The PDK used here is IHP SG13G2 with a modified .lib file: the timing, capacitance and power values were changed, while the .lef, .gds and wire RC files are unchanged. All results below are for the modified .lib, and differ from what the original PDK gives.

`config.mk`:
```
export PLATFORM = ihp-sg13g2
export DESIGN_NAME = ifq_icache_resp
export DESIGN_NICKNAME = d
export VERILOG_FILES = /design/src/rtl/ifq_pkg.sv /design/src/rtl/ifq_icache_array.sv /design/src/rtl/ifq_icache_resp.sv
export SDC_FILE = /design/constraint.sdc
export NUM_CORES = 2
export LEC_CHECK = 0
export BUFFER_PORTS_ARGS = -buffer_cell sg13g2_buf_2
export CAP_MARGIN = 20
export CORE_MARGIN = 22
export CORE_UTILIZATION = 38
export CTS_CLUSTER_DIAMETER = 40
export DETAILED_ROUTE_END_ITERATION = 7
export GPL_ROUTABILITY_DRIVEN = 0
export LIB_FILES = /design/modified/sg13g2_stdcell_typ_1p20V_25C.lib
export MAX_ROUTING_LAYER = Metal4
export SYNTH_ARGS = -nofsm -noshare
export SYNTH_HDL_FRONTEND = slang
export SYNTH_SLANG_ARGS = --single-unit
```
`constraint.sdc`:
```
create_clock -name clk -period 1.9 [get_ports clk]
set_input_delay 0.19 -clock clk [delete_from_list [all_inputs] [get_ports clk]]
set_output_delay 0.19 -clock clk [all_outputs]
set_load 0.05 [all_outputs]
```
`src/rtl/ifq_pkg.sv`:
```
`default_nettype none
// ============================================================================
// Module   : ifq_pkg
// Brief    : Shared types and constants for the fetch-queue icache responder.
// Revision : 1.0 - initial release
// ============================================================================
package ifq_pkg;

    localparam int WORDS_PER_LINE = 4;
    localparam int LINE_OFF_W     = 4;
    localparam int IFQ_DATA_W     = 32;

    typedef enum logic [2:0] {
        IDLE     = 3'd0,
        LOOKUP   = 3'd1,
        MISS_REQ = 3'd2,
        REFILL   = 3'd3,
        RESPOND  = 3'd4
    } ifq_state_t;

    typedef logic [WORDS_PER_LINE-1:0][IFQ_DATA_W-1:0] ifq_line_t;

endpackage
`default_nettype wire

```
`src/rtl/ifq_icache_array.sv`:
```
`default_nettype none
// ============================================================================
// Module   : ifq_icache_array
// Brief    : Direct-mapped line, tag and valid storage; only valid bits reset.
// Revision : 1.0 - initial release
// ============================================================================
module ifq_icache_array
    import ifq_pkg::*;
#(
    parameter int DATA_W = 32,
    parameter int TAG_W  = 24,
    parameter int IDX_W  = 4
) (
    input  logic                             clk,
    input  logic                             reset,
    input  logic [IDX_W-1:0]                 i_rd_idx,
    output logic [WORDS_PER_LINE*DATA_W-1:0] o_rd_line,
    output logic [TAG_W-1:0]                 o_rd_tag,
    output logic                             o_rd_valid,
    input  logic [IDX_W-1:0]                 i_wr_idx,
    input  logic [WORDS_PER_LINE-1:0]        i_wr_word_en,
    input  logic [DATA_W-1:0]                i_wr_data,
    input  logic                             i_tag_we,
    input  logic [TAG_W-1:0]                 i_tag,
    input  logic                             i_tag_valid,
    input  logic                             i_inv_all
);
    localparam int NUM_LINES = 1 << IDX_W;

    logic [WORDS_PER_LINE*DATA_W-1:0] r_data [NUM_LINES];
    logic [TAG_W-1:0]                 r_tag  [NUM_LINES];
    logic [NUM_LINES-1:0]             r_valid;

    always_ff @(posedge clk) begin
        for (int w = 0; w < WORDS_PER_LINE; w++) begin
            if (i_wr_word_en[w]) begin
                r_data[i_wr_idx][w*DATA_W +: DATA_W] <= i_wr_data;
            end
        end
        if (i_tag_we) begin
            r_tag[i_wr_idx] <= i_tag;
        end
    end

    // Invalidate-all wins over a coincident tag install.
    always_ff @(posedge clk or negedge reset) begin
        if (!reset) begin
            r_valid <= '0;
        end else if (i_inv_all) begin
            r_valid <= '0;
        end else if (i_tag_we) begin
            r_valid[i_wr_idx] <= i_tag_valid;
        end
    end

    assign o_rd_line  = r_data[i_rd_idx];
    assign o_rd_tag   = r_tag[i_rd_idx];
    assign o_rd_valid = r_valid[i_rd_idx];

endmodule
`default_nettype wire

```
`src/rtl/ifq_icache_resp.sv`:
```
`default_nettype none
// ============================================================================
// Module   : ifq_icache_resp
// Brief    : Fetch-queue icache responder: 1-cycle hit, beat-based refill FSM.
// Revision : 1.0 - initial release
// ============================================================================
module ifq_icache_resp
    import ifq_pkg::*;
#(
    parameter int ADDR_W    = 32,
    parameter int DATA_W    = 32,
    parameter int NUM_LINES = 16
) (
    input  logic                             clk,
    input  logic                             reset,
    input  logic                             cache_en,
    input  logic [ADDR_W-1:0]                pc,
    input  logic                             flush,
    input  logic                             inv_all,
    output logic                             ready,
    output logic                             dout_valid,
    output logic [WORDS_PER_LINE*DATA_W-1:0] dout,
    output logic                             mem_req,
    output logic [ADDR_W-1:0]                mem_addr,
    input  logic                             mem_rvalid,
    input  logic [DATA_W-1:0]                mem_rdata
);
    localparam int IDX_W  = $clog2(NUM_LINES);
    localparam int LINE_W = ADDR_W - LINE_OFF_W;
    localparam int TAG_W  = LINE_W - IDX_W;

    ifq_state_t r_state;
    ifq_state_t w_next;

    logic [LINE_W-1:0]                r_line;
    logic [1:0]                       r_beat;
    logic                             r_drop_resp;
    logic                             r_drop_inst;

    logic [IDX_W-1:0]                 w_idx;
    logic [TAG_W-1:0]                 w_tag;
    logic [WORDS_PER_LINE*DATA_W-1:0] w_rd_line;
    logic [TAG_W-1:0]                 w_rd_tag;
    logic                             w_rd_valid;
    logic                             w_hit;
    logic                             w_beat;
    logic                             w_last_beat;
    logic [WORDS_PER_LINE-1:0]        w_word_en;
    logic                             w_unused_pc_off;

    assign w_unused_pc_off = ^pc[LINE_OFF_W-1:0];
    assign w_idx           = r_line[IDX_W-1:0];
    assign w_tag           = r_line[LINE_W-1:IDX_W];

    assign w_hit       = w_rd_valid && (w_rd_tag == w_tag) && !inv_all;
    assign w_beat      = (r_state == REFILL) && mem_rvalid;
    assign w_last_beat = w_beat && (r_beat == 2'd3);

    always_comb begin
        w_word_en = '0;
        if (w_beat) begin
            w_word_en[r_beat] = 1'b1;
        end
    end

    always_ff @(posedge clk or negedge reset) begin
        if (!reset) begin
            r_state <= IDLE;
        end else begin
            r_state <= w_next;
        end
    end

    always_comb begin
        w_next     = r_state;
        ready      = 1'b0;
        mem_req    = 1'b0;
        dout_valid = 1'b0;
        case (r_state)
            IDLE: begin
                ready = 1'b1;
                if (cache_en) begin
                    w_next = LOOKUP;
                end
            end
            LOOKUP: begin
                dout_valid = w_hit && !flush;
                w_next     = w_hit ? IDLE : MISS_REQ;
            end
            MISS_REQ: begin
                mem_req = 1'b1;
                w_next  = REFILL;
            end
            REFILL: begin
                if (w_last_beat) begin
                    w_next = RESPOND;
                end
            end
            RESPOND: begin
                dout_valid = !r_drop_resp && !flush;
                w_next     = IDLE;
            end
            default: w_next = IDLE;
        endcase
    end

    // A flush in LOOKUP still lets a miss refill, so it must silence RESPOND.
    always_ff @(posedge clk or negedge reset) begin
        if (!reset) begin
            r_line      <= '0;
            r_beat      <= 2'd0;
            r_drop_resp <= 1'b0;
            r_drop_inst <= 1'b0;
        end else begin
            if ((r_state == IDLE) && cache_en) begin
                r_line <= pc[ADDR_W-1:LINE_OFF_W];
            end
            if (r_state == MISS_REQ) begin
                r_beat <= 2'd0;
            end else if (w_beat) begin
                r_beat <= r_beat + 2'd1;
            end
            case (r_state)
                LOOKUP: begin
                    r_drop_resp <= flush;
                    r_drop_inst <= 1'b0;
                end
                MISS_REQ, REFILL: begin
                    if (flush) begin
                        r_drop_resp <= 1'b1;
                    end
                    if (inv_all) begin
                        r_drop_inst <= 1'b1;
                    end
                end
                RESPOND: begin
                    r_drop_resp <= 1'b0;
                    r_drop_inst <= 1'b0;
                end
                default: ;
            endcase
        end
    end

    assign dout     = dout_valid ? w_rd_line : '0;
    assign mem_addr = {r_line, {LINE_OFF_W{1'b0}}};

    ifq_icache_array #(
        .DATA_W (DATA_W),
        .TAG_W  (TAG_W),
        .IDX_W  (IDX_W)
    ) u_array (
        .clk          (clk),
        .reset        (reset),
        .i_rd_idx     (w_idx),
        .o_rd_line    (w_rd_line),
        .o_rd_tag     (w_rd_tag),
        .o_rd_valid   (w_rd_valid),
        .i_wr_idx     (w_idx),
        .i_wr_word_en (w_word_en),
        .i_wr_data    (mem_rdata),
        .i_tag_we     (w_last_beat),
        .i_tag        (w_tag),
        .i_tag_valid  (!r_drop_inst && !inv_all),
        .i_inv_all    (inv_all)
    );

endmodule
`default_nettype wire

```
`ihp-sg13g2_excerpts/config.mk`:
```
# Excerpt of ihp-sg13g2/config.mk
# The design's config.mk overrides what is set with ?=.
export DONT_USE_CELLS += \
sg13g2_lgcp_1 \
sg13g2_sighold \
sg13g2_slgcp_1 \
sg13g2_dfrbp_2
export IO_PLACER_V ?= Metal2
export IO_PLACER_H ?= Metal3
export MIN_ROUTING_LAYER    ?= Metal2
export MAX_ROUTING_LAYER    ?= Metal5
```
`ihp-sg13g2_excerpts/tech.lef`:
```
# Excerpt of ihp-sg13g2/lef/sg13g2_tech.lef
LAYER Metal2
  TYPE ROUTING ;
  DIRECTION VERTICAL ;
  PITCH 0.48 ;
  WIDTH 0.20 ;
END Metal2
LAYER Metal3
  TYPE ROUTING ;
  DIRECTION HORIZONTAL ;
  PITCH 0.42 ;
  WIDTH 0.20 ;
END Metal3
LAYER Metal4
  TYPE ROUTING ;
  DIRECTION VERTICAL ;
  PITCH 0.48 ;
  WIDTH 0.20 ;
END Metal4
LAYER Metal5
  TYPE ROUTING ;
  DIRECTION HORIZONTAL ;
  PITCH 0.42 ;
  WIDTH 0.20 ;
END Metal5
# Excerpt of ihp-sg13g2/lef/sg13g2_stdcell.lef
SITE CoreSite
  CLASS CORE ;
  SIZE 0.48 BY 3.78 ;
END CoreSite
```
`ihp-sg13g2_excerpts/setRC.tcl`:
```
# Excerpt of ihp-sg13g2/setRC.tcl
# kohm/um and pF/um, for estimates until the routed wires are extracted.
set_layer_rc -layer Metal2 -resistance 2.53519E-03 -capacitance 1.69121E-04
set_layer_rc -layer Metal3 -resistance 1.54329E-03 -capacitance 1.82832E-04
set_layer_rc -layer Metal4 -resistance 6.31424E-04 -capacitance 1.66454E-04
set_layer_rc -layer Metal5 -resistance 6.84051E-04 -capacitance 8.57431E-05
set_wire_rc -signal -resistance 2.07259E-03 -capacitance 1.73072E-04
set_wire_rc -clock -resistance 2.48603E-03 -capacitance 1.44812E-04
```
`ihp-sg13g2_excerpts/modified/cells.lib`:
```
/* Modified .lib (not the original IHP SG13G2 values) */
/* Excerpt of the modified library that the flow read. Cells: for some kinds of gate, the type with
   the most instances after synthesis. It also covers part of the worst setup path after layout.
   Delay tables are given for some arcs of that path, cut to the rows and columns near its slews and
   loads. Where several tables fit an arc's edges, the slowest sets its delay; tables that set no
   delay on this path are left out. The other tables are samples, cut to their first index points.
   Other cells, attributes and tables are omitted. */
/* /design/modified/sg13g2_stdcell_typ_1p20V_25C.lib (modified) */
library (sg13g2_stdcell_typ_1p20V_25C) {
  delay_model : table_lookup;
  capacitive_load_unit (1,pf);
  leakage_power_unit : "1pW";
  time_unit : "1ns";
  voltage_unit : "1V";
  input_threshold_pct_fall : 50;
  input_threshold_pct_rise : 50;
  nom_voltage : 1.2;
  output_threshold_pct_fall : 50;
  output_threshold_pct_rise : 50;
  slew_lower_threshold_pct_fall : 20;
  slew_lower_threshold_pct_rise : 20;
  slew_upper_threshold_pct_fall : 80;
  slew_upper_threshold_pct_rise : 80;
  power_lut_template (POWER_7x7ds1) {
    variable_1 : input_transition_time;
    variable_2 : total_output_net_capacitance;
  }
  lu_table_template (TIMING_DELAY_7x7ds1) {
    variable_1 : input_net_transition;
    variable_2 : total_output_net_capacitance;
  }
  power_lut_template (passive_POWER_7x1ds1) {
    variable_1 : input_transition_time;
  }
  cell (sg13g2_a21oi_1) {
    area : 9.072;
    cell_leakage_power : 172.86;
    pin (Y) {
      direction : "output";
      function : "!((A1*A2)+B1)";
    }
    pin (A1) {
      direction : "input";
      capacitance : 0.0030742;
    }
    pin (A2) {
      direction : "input";
      capacitance : 0.00311048;
    }
    pin (B1) {
      direction : "input";
      capacitance : 0.00293586;
    }
  }
  cell (sg13g2_a221oi_1) {
    area : 14.5152;
    pin (Y) {
      direction : "output";
      function : "!((A1*A2)+(B1*B2)+C1)";
      timing () {
        related_pin : "B1";
        timing_sense : negative_unate;
        timing_type : combinational;
        when : "(A1 * !A2 * B2 * !C1)";
        cell_rise (TIMING_DELAY_7x7ds1) {
          index_1 ("0.0186, 0.0966");
          index_2 ("0.001, 0.0234");
          values ( \
            "0.056307, 0.174777", \
            "0.0720419, 0.19231" \
          );
        }
      }
    }
    pin (A1) {
      direction : "input";
      capacitance : 0.00302588;
    }
    pin (A2) {
      direction : "input";
      capacitance : 0.00306252;
    }
    pin (B1) {
      direction : "input";
      capacitance : 0.00298302;
    }
    pin (B2) {
      direction : "input";
      capacitance : 0.003081;
    }
    pin (C1) {
      direction : "input";
      capacitance : 0.00291302;
    }
  }
  cell (sg13g2_and2_1) {
    area : 9.072;
    cell_leakage_power : 116.969;
    pin (X) {
      direction : "output";
      function : "(A*B)";
      timing () {
        related_pin : "A";
        timing_sense : positive_unate;
        timing_type : combinational;
        cell_rise (TIMING_DELAY_7x7ds1) {
          index_1 ("0.0186, 0.0966");
          index_2 ("0.001, 0.0234, 0.039");
          values ( \
            "0.0444193, 0.0905049, 0.119786", \
            "0.0659864, 0.112724, 0.141954" \
          );
        }
      }
    }
    pin (A) {
      direction : "input";
      capacitance : 0.00249171;
    }
    pin (B) {
      direction : "input";
      capacitance : 0.0024854;
    }
  }
  cell (sg13g2_buf_1) {
    area : 7.2576;
    cell_leakage_power : 99.2853;
    pin (X) {
      direction : "output";
      function : "A";
    }
    pin (A) {
      direction : "input";
      capacitance : 0.00192388;
    }
  }
  cell (sg13g2_buf_2) {
    area : 9.072;
    pin (X) {
      direction : "output";
      function : "A";
      timing () {
        related_pin : "A";
        timing_sense : positive_unate;
        timing_type : combinational;
        cell_fall (TIMING_DELAY_7x7ds1) {
          index_1 ("0.0186, 0.0966");
          index_2 ("0.001, 0.0468, 0.078");
          values ( \
            "0.0512801, 0.102957, 0.132473", \
            "0.0817561, 0.134525, 0.164112" \
          );
        }
      }
    }
    pin (A) {
      direction : "input";
      capacitance : 0.00222637;
    }
  }
  cell (sg13g2_dfrbpq_1) {
    area : 48.9888;
    cell_leakage_power : 602.409;
    pin (Q) {
      direction : "output";
      function : "IQ";
    }
    pin (CLK) {
      direction : "input";
      capacitance : 0.00202187;
      internal_power () {
        rise_power (passive_POWER_7x1ds1) {
          index_1 ("0.0186, 0.0966, 0.174");
          values ( \
            "0.00961072, 0.00927463, 0.0092976" \
          );
        }
      }
    }
    pin (D) {
      direction : "input";
      capacitance : 0.00103632;
    }
    pin (RESET_B) {
      direction : "input";
      capacitance : 0.00371326;
    }
    ff (IQ,IQN) {
      clear : "RESET_B'";
      clocked_on : "CLK";
      next_state : "D";
    }
  }
  cell (sg13g2_dfrbpq_2) {
    area : 50.8032;
    pin (Q) {
      direction : "output";
      function : "IQ";
      timing () {
        related_pin : "CLK";
        timing_sense : non_unate;
        timing_type : rising_edge;
        cell_rise (TIMING_DELAY_7x7ds1) {
          index_1 ("0.0186, 0.0966, 0.174");
          index_2 ("0.001, 0.0468");
          values ( \
            "0.149056, 0.212928", \
            "0.182475, 0.246339", \
            "0.205336, 0.269186" \
          );
        }
      }
    }
    pin (CLK) {
      direction : "input";
      capacitance : 0.00202871;
    }
    pin (D) {
      direction : "input";
      capacitance : 0.00103899;
    }
    pin (RESET_B) {
      direction : "input";
      capacitance : 0.00374543;
    }
    ff (IQ,IQN) {
      clear : "RESET_B'";
      clocked_on : "CLK";
      next_state : "D";
    }
  }
  cell (sg13g2_inv_1) {
    area : 5.4432;
    cell_leakage_power : 57.9629;
    pin (Y) {
      direction : "output";
      function : "!(A)";
      timing () {
        related_pin : "A";
        timing_sense : negative_unate;
        timing_type : combinational;
        cell_rise (TIMING_DELAY_7x7ds1) {
          index_1 ("0.0186, 0.0966, 0.174");
          index_2 ("0.001, 0.0234");
          values ( \
            "0.0185082, 0.0764072", \
            "0.0358501, 0.114641", \
            "0.0445134, 0.144927" \
          );
        }
      }
    }
    pin (A) {
      direction : "input";
      capacitance : 0.00223661;
    }
  }
  cell (sg13g2_mux2_1) {
    area : 18.144;
    cell_leakage_power : 251.266;
    pin (X) {
      direction : "output";
      function : "(!S*A0)+(S*A1)";
      timing () {
        related_pin : "S";
        timing_sense : negative_unate;
        timing_type : combinational;
        when : "(A0 * !A1)";
        cell_fall (TIMING_DELAY_7x7ds1) {
          index_1 ("0.0186, 0.0966, 0.174");
          index_2 ("0.001, 0.0234");
          values ( \
            "0.108113, 0.159654", \
            "0.134154, 0.185638", \
            "0.150747, 0.202139" \
          );
        }
      }
      internal_power () {
        related_pin : "S";
        rise_power (POWER_7x7ds1) {
          index_1 ("0.0186, 0.0966, 0.174");
          index_2 ("0.001, 0.0234");
          values ( \
            "0.00835063, 0.00870078", \
            "0.0082666, 0.00859899", \
            "0.00823789, 0.00850515" \
          );
        }
      }
    }
    pin (A0) {
      direction : "input";
      capacitance : 0.0030308;
    }
    pin (A1) {
      direction : "input";
      capacitance : 0.00314422;
    }
    pin (S) {
      direction : "input";
      capacitance : 0.00550484;
    }
  }
  cell (sg13g2_nand2_1) {
    area : 7.2576;
    cell_leakage_power : 58.4968;
    pin (Y) {
      direction : "output";
      function : "!(A*B)";
      internal_power () {
        related_pin : "B";
        rise_power (POWER_7x7ds1) {
          index_1 ("0.0186, 0.0966, 0.174");
          index_2 ("0.001, 0.0234");
          values ( \
            "0.00293477, 0.00315674", \
            "0.00270525, 0.00295194", \
            "0.00288029, 0.00285916" \
          );
        }
      }
    }
    pin (A) {
      direction : "input";
      capacitance : 0.00236646;
    }
    pin (B) {
      direction : "input";
      capacitance : 0.00244206;
    }
  }
  cell (sg13g2_nand4_1) {
    area : 10.8864;
    pin (Y) {
      direction : "output";
      function : "!(A*B*C*D)";
      timing () {
        related_pin : "D";
        timing_sense : negative_unate;
        timing_type : combinational;
        cell_fall (TIMING_DELAY_7x7ds1) {
          index_1 ("0.0186, 0.0966, 0.174");
          index_2 ("0.001, 0.0234, 0.039");
          values ( \
            "0.085445, 0.268717, 0.394942", \
            "0.112058, 0.298685, 0.425282", \
            "0.130295, 0.322839, 0.449991" \
          );
        }
      }
    }
    pin (A) {
      direction : "input";
      capacitance : 0.00235424;
    }
    pin (B) {
      direction : "input";
      capacitance : 0.00246848;
    }
    pin (C) {
      direction : "input";
      capacitance : 0.00248384;
    }
    pin (D) {
      direction : "input";
      capacitance : 0.00245946;
    }
  }
  cell (sg13g2_nor2_1) {
    area : 7.2576;
    cell_leakage_power : 67.9973;
    pin (Y) {
      direction : "output";
      function : "!(A+B)";
    }
    pin (A) {
      direction : "input";
      capacitance : 0.00255417;
    }
    pin (B) {
      direction : "input";
      capacitance : 0.00245201;
    }
  }
  cell (sg13g2_nor4_2) {
    area : 21.7728;
    pin (Y) {
      direction : "output";
      function : "!(A+B+C+D)";
      timing () {
        related_pin : "D";
        timing_sense : negative_unate;
        timing_type : combinational;
        cell_rise (TIMING_DELAY_7x7ds1) {
          index_1 ("0.0966, 0.174, 0.3294, 0.6408");
          index_2 ("0.001, 0.0468, 0.078");
          values ( \
            "0.0571146, 0.24125, 0.363631", \
            "0.0689106, 0.259272, 0.381533", \
            "0.0854099, 0.297257, 0.420245", \
            "0.109627, 0.365171, 0.497196" \
          );
        }
      }
    }
    pin (A) {
      direction : "input";
      capacitance : 0.00483746;
    }
    pin (B) {
      direction : "input";
      capacitance : 0.00480241;
    }
    pin (C) {
      direction : "input";
      capacitance : 0.00476453;
    }
    pin (D) {
      direction : "input";
      capacitance : 0.00464853;
    }
  }
  cell (sg13g2_o21ai_1) {
    area : 9.072;
    cell_leakage_power : 103.845;
    pin (Y) {
      direction : "output";
      function : "!((A1+A2)*B1)";
      timing () {
        related_pin : "A2";
        timing_sense : negative_unate;
        timing_type : combinational;
        cell_rise (TIMING_DELAY_7x7ds1) {
          index_1 ("0.0186, 0.0966, 0.174");
          index_2 ("0.001, 0.0234");
          values ( \
            "0.03626, 0.134146", \
            "0.0544964, 0.156235", \
            "0.067296, 0.177813" \
          );
        }
      }
    }
    pin (A1) {
      direction : "input";
      capacitance : 0.00367499;
    }
    pin (A2) {
      direction : "input";
      capacitance : 0.00364125;
    }
    pin (B1) {
      direction : "input";
      capacitance : 0.0034985;
    }
  }
  cell (sg13g2_or4_1) {
    area : 14.5152;
    cell_leakage_power : 126.591;
    pin (X) {
      direction : "output";
      function : "(A+B+C+D)";
      timing () {
        related_pin : "A";
        timing_sense : positive_unate;
        timing_type : combinational;
        cell_rise (TIMING_DELAY_7x7ds1) {
          index_1 ("0.0186, 0.0966, 0.174");
          index_2 ("0.001, 0.0234, 0.039");
          values ( \
            "0.0736295, 0.149538, 0.1977", \
            "0.120587, 0.196329, 0.244507", \
            "0.153035, 0.230123, 0.278125" \
          );
        }
      }
    }
    pin (A) {
      direction : "input";
      capacitance : 0.00258785;
    }
    pin (B) {
      direction : "input";
      capacitance : 0.00249715;
    }
    pin (C) {
      direction : "input";
      capacitance : 0.00246439;
    }
    pin (D) {
      direction : "input";
      capacitance : 0.00238229;
    }
  }
  cell (sg13g2_tiehi) {
    area : 7.2576;
    cell_leakage_power : 75.4859;
    pin (L_HI) {
      direction : "output";
      function : "1";
    }
  }
  cell (sg13g2_xor2_1) {
    area : 14.5152;
    cell_leakage_power : 223.629;
    pin (X) {
      direction : "output";
      function : "(A^B)";
      timing () {
        related_pin : "B";
        timing_sense : positive_unate;
        timing_type : combinational;
        when : "!A";
        cell_rise (TIMING_DELAY_7x7ds1) {
          index_1 ("0.0186, 0.0966");
          index_2 ("0.001, 0.0234, 0.039");
          values ( \
            "0.0815961, 0.221648, 0.318517", \
            "0.115732, 0.258151, 0.35584" \
          );
        }
      }
    }
    pin (A) {
      direction : "input";
      capacitance : 0.00608999;
    }
    pin (B) {
      direction : "input";
      capacitance : 0.00544375;
    }
  }
}
```
# results with the modified .lib
# Use of the excerpt's cells after synthesis
# lib_cell count area_um2
set synth_cell_usage {}
lappend synth_cell_usage {dfrbpq_1 2483 121639.2}
lappend synth_cell_usage {mux2_1 2391 43382.3}
lappend synth_cell_usage {nand2_1 470 3411.1}
lappend synth_cell_usage {buf_1 415 3011.9}
lappend synth_cell_usage {o21ai_1 287 2603.7}
lappend synth_cell_usage {buf_2 246 2231.7}
lappend synth_cell_usage {nor2_1 73 529.8}
lappend synth_cell_usage {a21oi_1 29 263.1}
lappend synth_cell_usage {inv_1 27 147.0}
lappend synth_cell_usage {xor2_1 15 217.7}
lappend synth_cell_usage {a221oi_1 8 116.1}
lappend synth_cell_usage {and2_1 8 72.6}
lappend synth_cell_usage {or4_1 4 58.1}
lappend synth_cell_usage {nor4_2 2 43.5}
lappend synth_cell_usage {nand4_1 2 21.8}
lappend synth_cell_usage {tiehi 1 7.3}
lappend synth_cell_usage {{other types (15)} 1061 32722.3}
lappend synth_cell_usage {{all cells} 7522 210479.0}

# Slew, load and delay along the final worst setup path
# Extracted parasitics: loads include the wires, and delays are computed at the effective capacitance, not at the whole load.
dict set report layout_launch {
  kind {reg2out}
  launch_clock_arrival_ns 0.3783
}
# lib_cell arc edges input_wire_delay_ns input_transition_ns fanout output_load_pF arc_delay_ns
set layout_path_arcs {}
lappend layout_path_arcs {dfrbpq_2 {CLK -> Q} {rise -> rise} 0.0000 0.0181 3 0.0254 0.1827}
lappend layout_path_arcs {buf_8 {A -> X} {rise -> rise} 0.0004 0.0562 3 0.0316 0.0720}
lappend layout_path_arcs {buf_8 {A -> X} {rise -> rise} 0.0014 0.0251 4 0.0260 0.0578}
lappend layout_path_arcs {mux2_1 {S -> X} {rise -> fall} 0.0002 0.0219 1 0.0040 0.1162}
lappend layout_path_arcs {mux4_1 {A3 -> X} {fall -> fall} 0.0000 0.0293 1 0.0109 0.1650}
lappend layout_path_arcs {a221oi_1 {B1 -> Y} {fall -> rise} 0.0002 0.0480 1 0.0066 0.0918}
lappend layout_path_arcs {xor2_1 {B -> X} {rise -> rise} 0.0001 0.0873 1 0.0047 0.1349}
lappend layout_path_arcs {buf_2 {A -> X} {rise -> rise} 0.0000 0.0764 1 0.0171 0.0912}
lappend layout_path_arcs {nand3_1 {C -> Y} {rise -> fall} 0.0004 0.0391 1 0.0212 0.1925}
lappend layout_path_arcs {nor4_2 {D -> Y} {fall -> rise} 0.0007 0.1973 1 0.0056 0.0910}
lappend layout_path_arcs {nand4_1 {D -> Y} {rise -> fall} 0.0001 0.0855 1 0.0035 0.1293}
lappend layout_path_arcs {buf_2 {A -> X} {fall -> fall} 0.0000 0.0912 2 0.0268 0.1090}
lappend layout_path_arcs {buf_8 {A -> X} {fall -> fall} 0.0004 0.0455 2 0.0487 0.0768}
lappend layout_path_arcs {buf_1 {A -> X} {fall -> fall} 0.0023 0.0284 1 0.0084 0.0630}
lappend layout_path_arcs {buf_8 {A -> X} {fall -> fall} 0.0000 0.0294 2 0.0283 0.0652}
lappend layout_path_arcs {buf_16 {A -> X} {fall -> fall} 0.0006 0.0217 6 0.0612 0.0624}
lappend layout_path_arcs {o21ai_1 {A2 -> Y} {fall -> rise} 0.0015 0.0225 1 0.0113 0.0823}
lappend layout_path_arcs {buf_2 {A -> X} {rise -> rise} 0.0002 0.0890 1 0.0199 0.0999}
lappend layout_path_arcs {buf_8 {A -> X} {rise -> rise} 0.0007 0.0439 1 0.0573 0.0750}
dict set report layout_capture {
  arrival_time_ns 2.3471
  t_required_ns 1.7100
  slack_ns -0.6371
}

# results with the modified .lib
==> metrics.yaml <==
status: "complete, but fails checks"
violations: "max-fanout violations, negative setup slack"
dieArea_um2: 621000
detail_route.vias_per_cell: 5.91
layout-drive-gt1-share_pct: 15.4
cts_tree: "built"
fin_ws_ns: -0.637
setup_violations: 129
row_count: 196
grt-ovfl-total: 0
clk_latency_ns: 0.38
syn_to_final_growth_pct: 30.0
clk_pin_slew_ns: 0.02
cap_viol_max_count: 0
synthFlopType: "dfrbpq_1"
routedWlPerCell_um: 38.4
pwr-share-seq_pct: 39.3
netlist_instances: 7522
hold_violations: 0
drv_fanout: 9
hold_path.class: "primary input to flip-flop"
critPathBufInv: 10
grt_pass1_vias: 79900
start_kind: "flip-flop"
synthSimpleGateAreaFrac_pct: 2.24
pwr-share-comb_pct: 20.7
antenna_found_initial: 5
total_power_mw: 226
fmax_ghz: 0.394
finalCriticalPeriod_ns: 2.54
cpPeakStageDelay_ns: 0.19
netlist_area_um2: 210000
dr_total_vias: 71800
pwr-share-clk_pct: 40.0
slew_headroom_pct: 84.4
place_area_um2: 235000
timing_worst_setup_path_type: "flip-flop to output port"
p_sw_mw: 42.9
dp_hpwl_um: 357000
ios: 233
leakagePower_nw: 24600
syn_avg_cell_area_um2: 28.0
tns_ns: -70.72
synth_compound_area_share_pct: 1.50
clock-root-buffer: "buf_16"
peakVddDrop_mv: 31.6
crit_slowest_cell: "nand3_1"
design_area_um2: 274000
synth.yosys.seq_area_share_pct: 57.8
skew_ns: 0.0188
grt_pass1_wl_um: 678000
start_util_pct: 38.2
yosysUniqueCellTypes: 31
final_nets: 11900
path_max_fanout: 6
stdcell_count: 12100
wl_um: 466000
cts_sinks: 2483
fillers: 28600
ys_warn_count: 1
post-place-ws_ns: -0.683
crit_arrival_ns: 2.35
endpoint_kind: "output port"
critPathTopFamily: "buffers and inverters"
track_usage_pct: 12.9
synth_top_cells_by_count: "2483 x dfrbpq_1, 2391 x mux2_1, 726 x mux4_1"
io_buffers: 224
drcViolationCount: 0
clockBufferDepth: 4
n_tap_cell: 0
synth_xor_area_share_pct: 0.186
tightestPinTransition_ns: 0.392
power_density_nw_per_um2: 825
die_width_um: 788
htree_levels: 7
rsz0062_at_grt: "true"
maxSlewViolCount: 0
synth.top_cells.by_area: "dfrbpq_1 58%, mux2_1 21%, mux4_1 13%"
p_int_mw: 183
required_ns: 1.71
cp_common_cell: "buf_8"
ys_ff_latch: 2483
final_antenna_net_count: 0
synth_area_leader_cell: "dfrbpq_1"
yosysMostFrequentCell: "dfrbpq_1"
synth_top_area_share_pct: 57.8
synth_comb_area_leader: "multiplexers"
dr.first_iter.drc_count: 3153
cts_buffers: 619
die_y_um: 788
p_sw_share_pct: 19.0
synth.area.mux_share_pct: 33.8
placedCellCount: 11100
cp_cell_sequence: "buf_8 > buf_8 > mux2_1 > mux4_1 > a221oi_1 > xor2_1 > buf_2 > nand3_1 > nor4_2 > nand4_1 > buf_2 > buf_8 > buf_1 > buf_8 > buf_16 > o21ai_1 > buf_2 > buf_8"
core-area_um2: 551000
fin_crit_sh_pct: 134
grt_max_degree: 17
drtPass1Iterations: 5
## per-stage QoR
step                      utilization, %  hold WS, ns
after floorplan                        -        0.215
after global placement              42.6        0.221
after detailed placement            42.6        0.231
after CTS                           49.5       0.0152
after global routing                49.6      0.00140
final                               49.6        0.136
## layout by cell type (no fill, tap or decap), types with 3 or more instances in the layout
cell | synthesis | layout
dfrbpq_1 | 2483 | 2480
tiehi | 1 | 2432
mux2_1 | 2391 | 2391
buf_1 | 415 | 1174
mux4_1 | 726 | 726
buf_2 | 246 | 720
buf_16 | 11 | 685
nand2_1 | 470 | 461
o21ai_1 | 287 | 287
buf_8 | 24 | 227
inv_2 | 0 | 86
nor2_1 | 73 | 70
inv_4 | 0 | 66
dlygate4sd3_1 | 0 | 63
buf_4 | 211 | 58
a21oi_1 | 29 | 29
inv_1 | 27 | 26
nor3_1 | 18 | 15
xor2_1 | 15 | 15
nand2b_1 | 14 | 14
xnor2_1 | 12 | 12
a22oi_1 | 12 | 12
antennanp | 0 | 10
nand2_2 | 0 | 9
and2_1 | 8 | 8
a221oi_1 | 8 | 8
nor4_1 | 12 | 8
nand3_1 | 7 | 7
nor4_2 | 2 | 6
nor2b_1 | 5 | 5
or4_1 | 4 | 4
a21o_1 | 4 | 4
tielo | 1 | 4
or2_1 | 3 | 3
nor3_2 | 0 | 3
nor2_2 | 0 | 3
dfrbpq_2 | 0 | 3
## worst paths after layout
kind	slack [ns]	cells past startpoint	to	from
max in group asynchronous	1.25	4	r_beat[0]$_DFFE_PN0P_	reset
min in group asynchronous	0.18	2	u_array.r_valid[0]$_DFFE_PN0P_	reset
worst max register to register	0.02	16	r_state[1]$_DFFE_PN0P_	r_line[3]$_DFFE_PN0P_
worst min register to register	0.23	2	u_array.r_valid[5]$_DFFE_PN0P_	u_array.r_valid[5]$_DFFE_PN0P_
worst max-delay path	-0.64	18	dout[96]	r_line[3]$_DFFE_PN0P_
worst min-delay path	0.14	2	u_array.r_data[7][1]$_DFFE_PP_	mem_rdata[1]
## layer usage
metal / GRT usage [%] / wire, µm / vias to the layer above
Metal5: - / 0 / -
Metal4: 0.0386 / 5600 / 0
Metal3: 15.5 / 209000 / 777
Metal2: 22.6 / 252000 / 34200
Metal1: - / - / 36800
## state kept, by name, summed over array words and instances, names as in the netlist
name and flops:
r_beat 2, r_drop_inst 1, r_drop_resp 1, r_line 28, r_state 3, u_array.r_data 2048
u_array.r_tag 384, u_array.r_valid 16
## power groups by stage
| stage | Combinational [mW] | Sequential (mW) | Clock [mW] |
|---|---|---|---|
| 5_1_grt | 49.7 | 89.9 | 92.7 |
| 2_1_floorplan | 35.3 | 86.8 | 0 |
| 6_report | 46.7 | 88.7 | 90.4 |
| 3_5_place_dp | 45.5 | 89.1 | 0 |
| 4_1_cts | 46.9 | 88.8 | 90.4 |
| 3_3_place_gp | 44.9 | 88.4 | 0 |
## timing repair
action                                 in CTS  in global routing
setup buffers                              17                 11
resized for setup                         527                 98
endpoints found under the hold margin     238                  0
pin swaps                                 102                 44
setup endpoints to repair                 318                368
hold buffers                               63                  0
## cell type report
| type | count | area (µm²) | share of cell area [%] |
|---|---|---|---|
| diodes | 10 | 54.4 | 0.0199 |
| clock buffers | 812 | 32100 | 11.7 |
| clock inverters | 151 | 1330 | 0.487 |
| inverters | 27 | 152 | 0.0557 |
| multi-input cells | 4103 | 79400 | 29.0 |
| flip-flops and latches | 2483 | 122000 | 44.5 |
| tie cells | 2436 | 17700 | 6.46 |
| repair buffers | 2115 | 21200 | 7.76 |
## cell families after synthesis
| family | after synthesis |
|---|---|
| multiplexers | 3117 |
| flip-flops | 2483 |
| other | 2 |
| AO/OA/AOI/OAI | 340 |
| AND/OR/NAND/NOR | 619 |
| buffers and inverters | 934 |
| XOR/XNOR | 27 |
No activity file was read; power rests on OpenSTA's default activity.
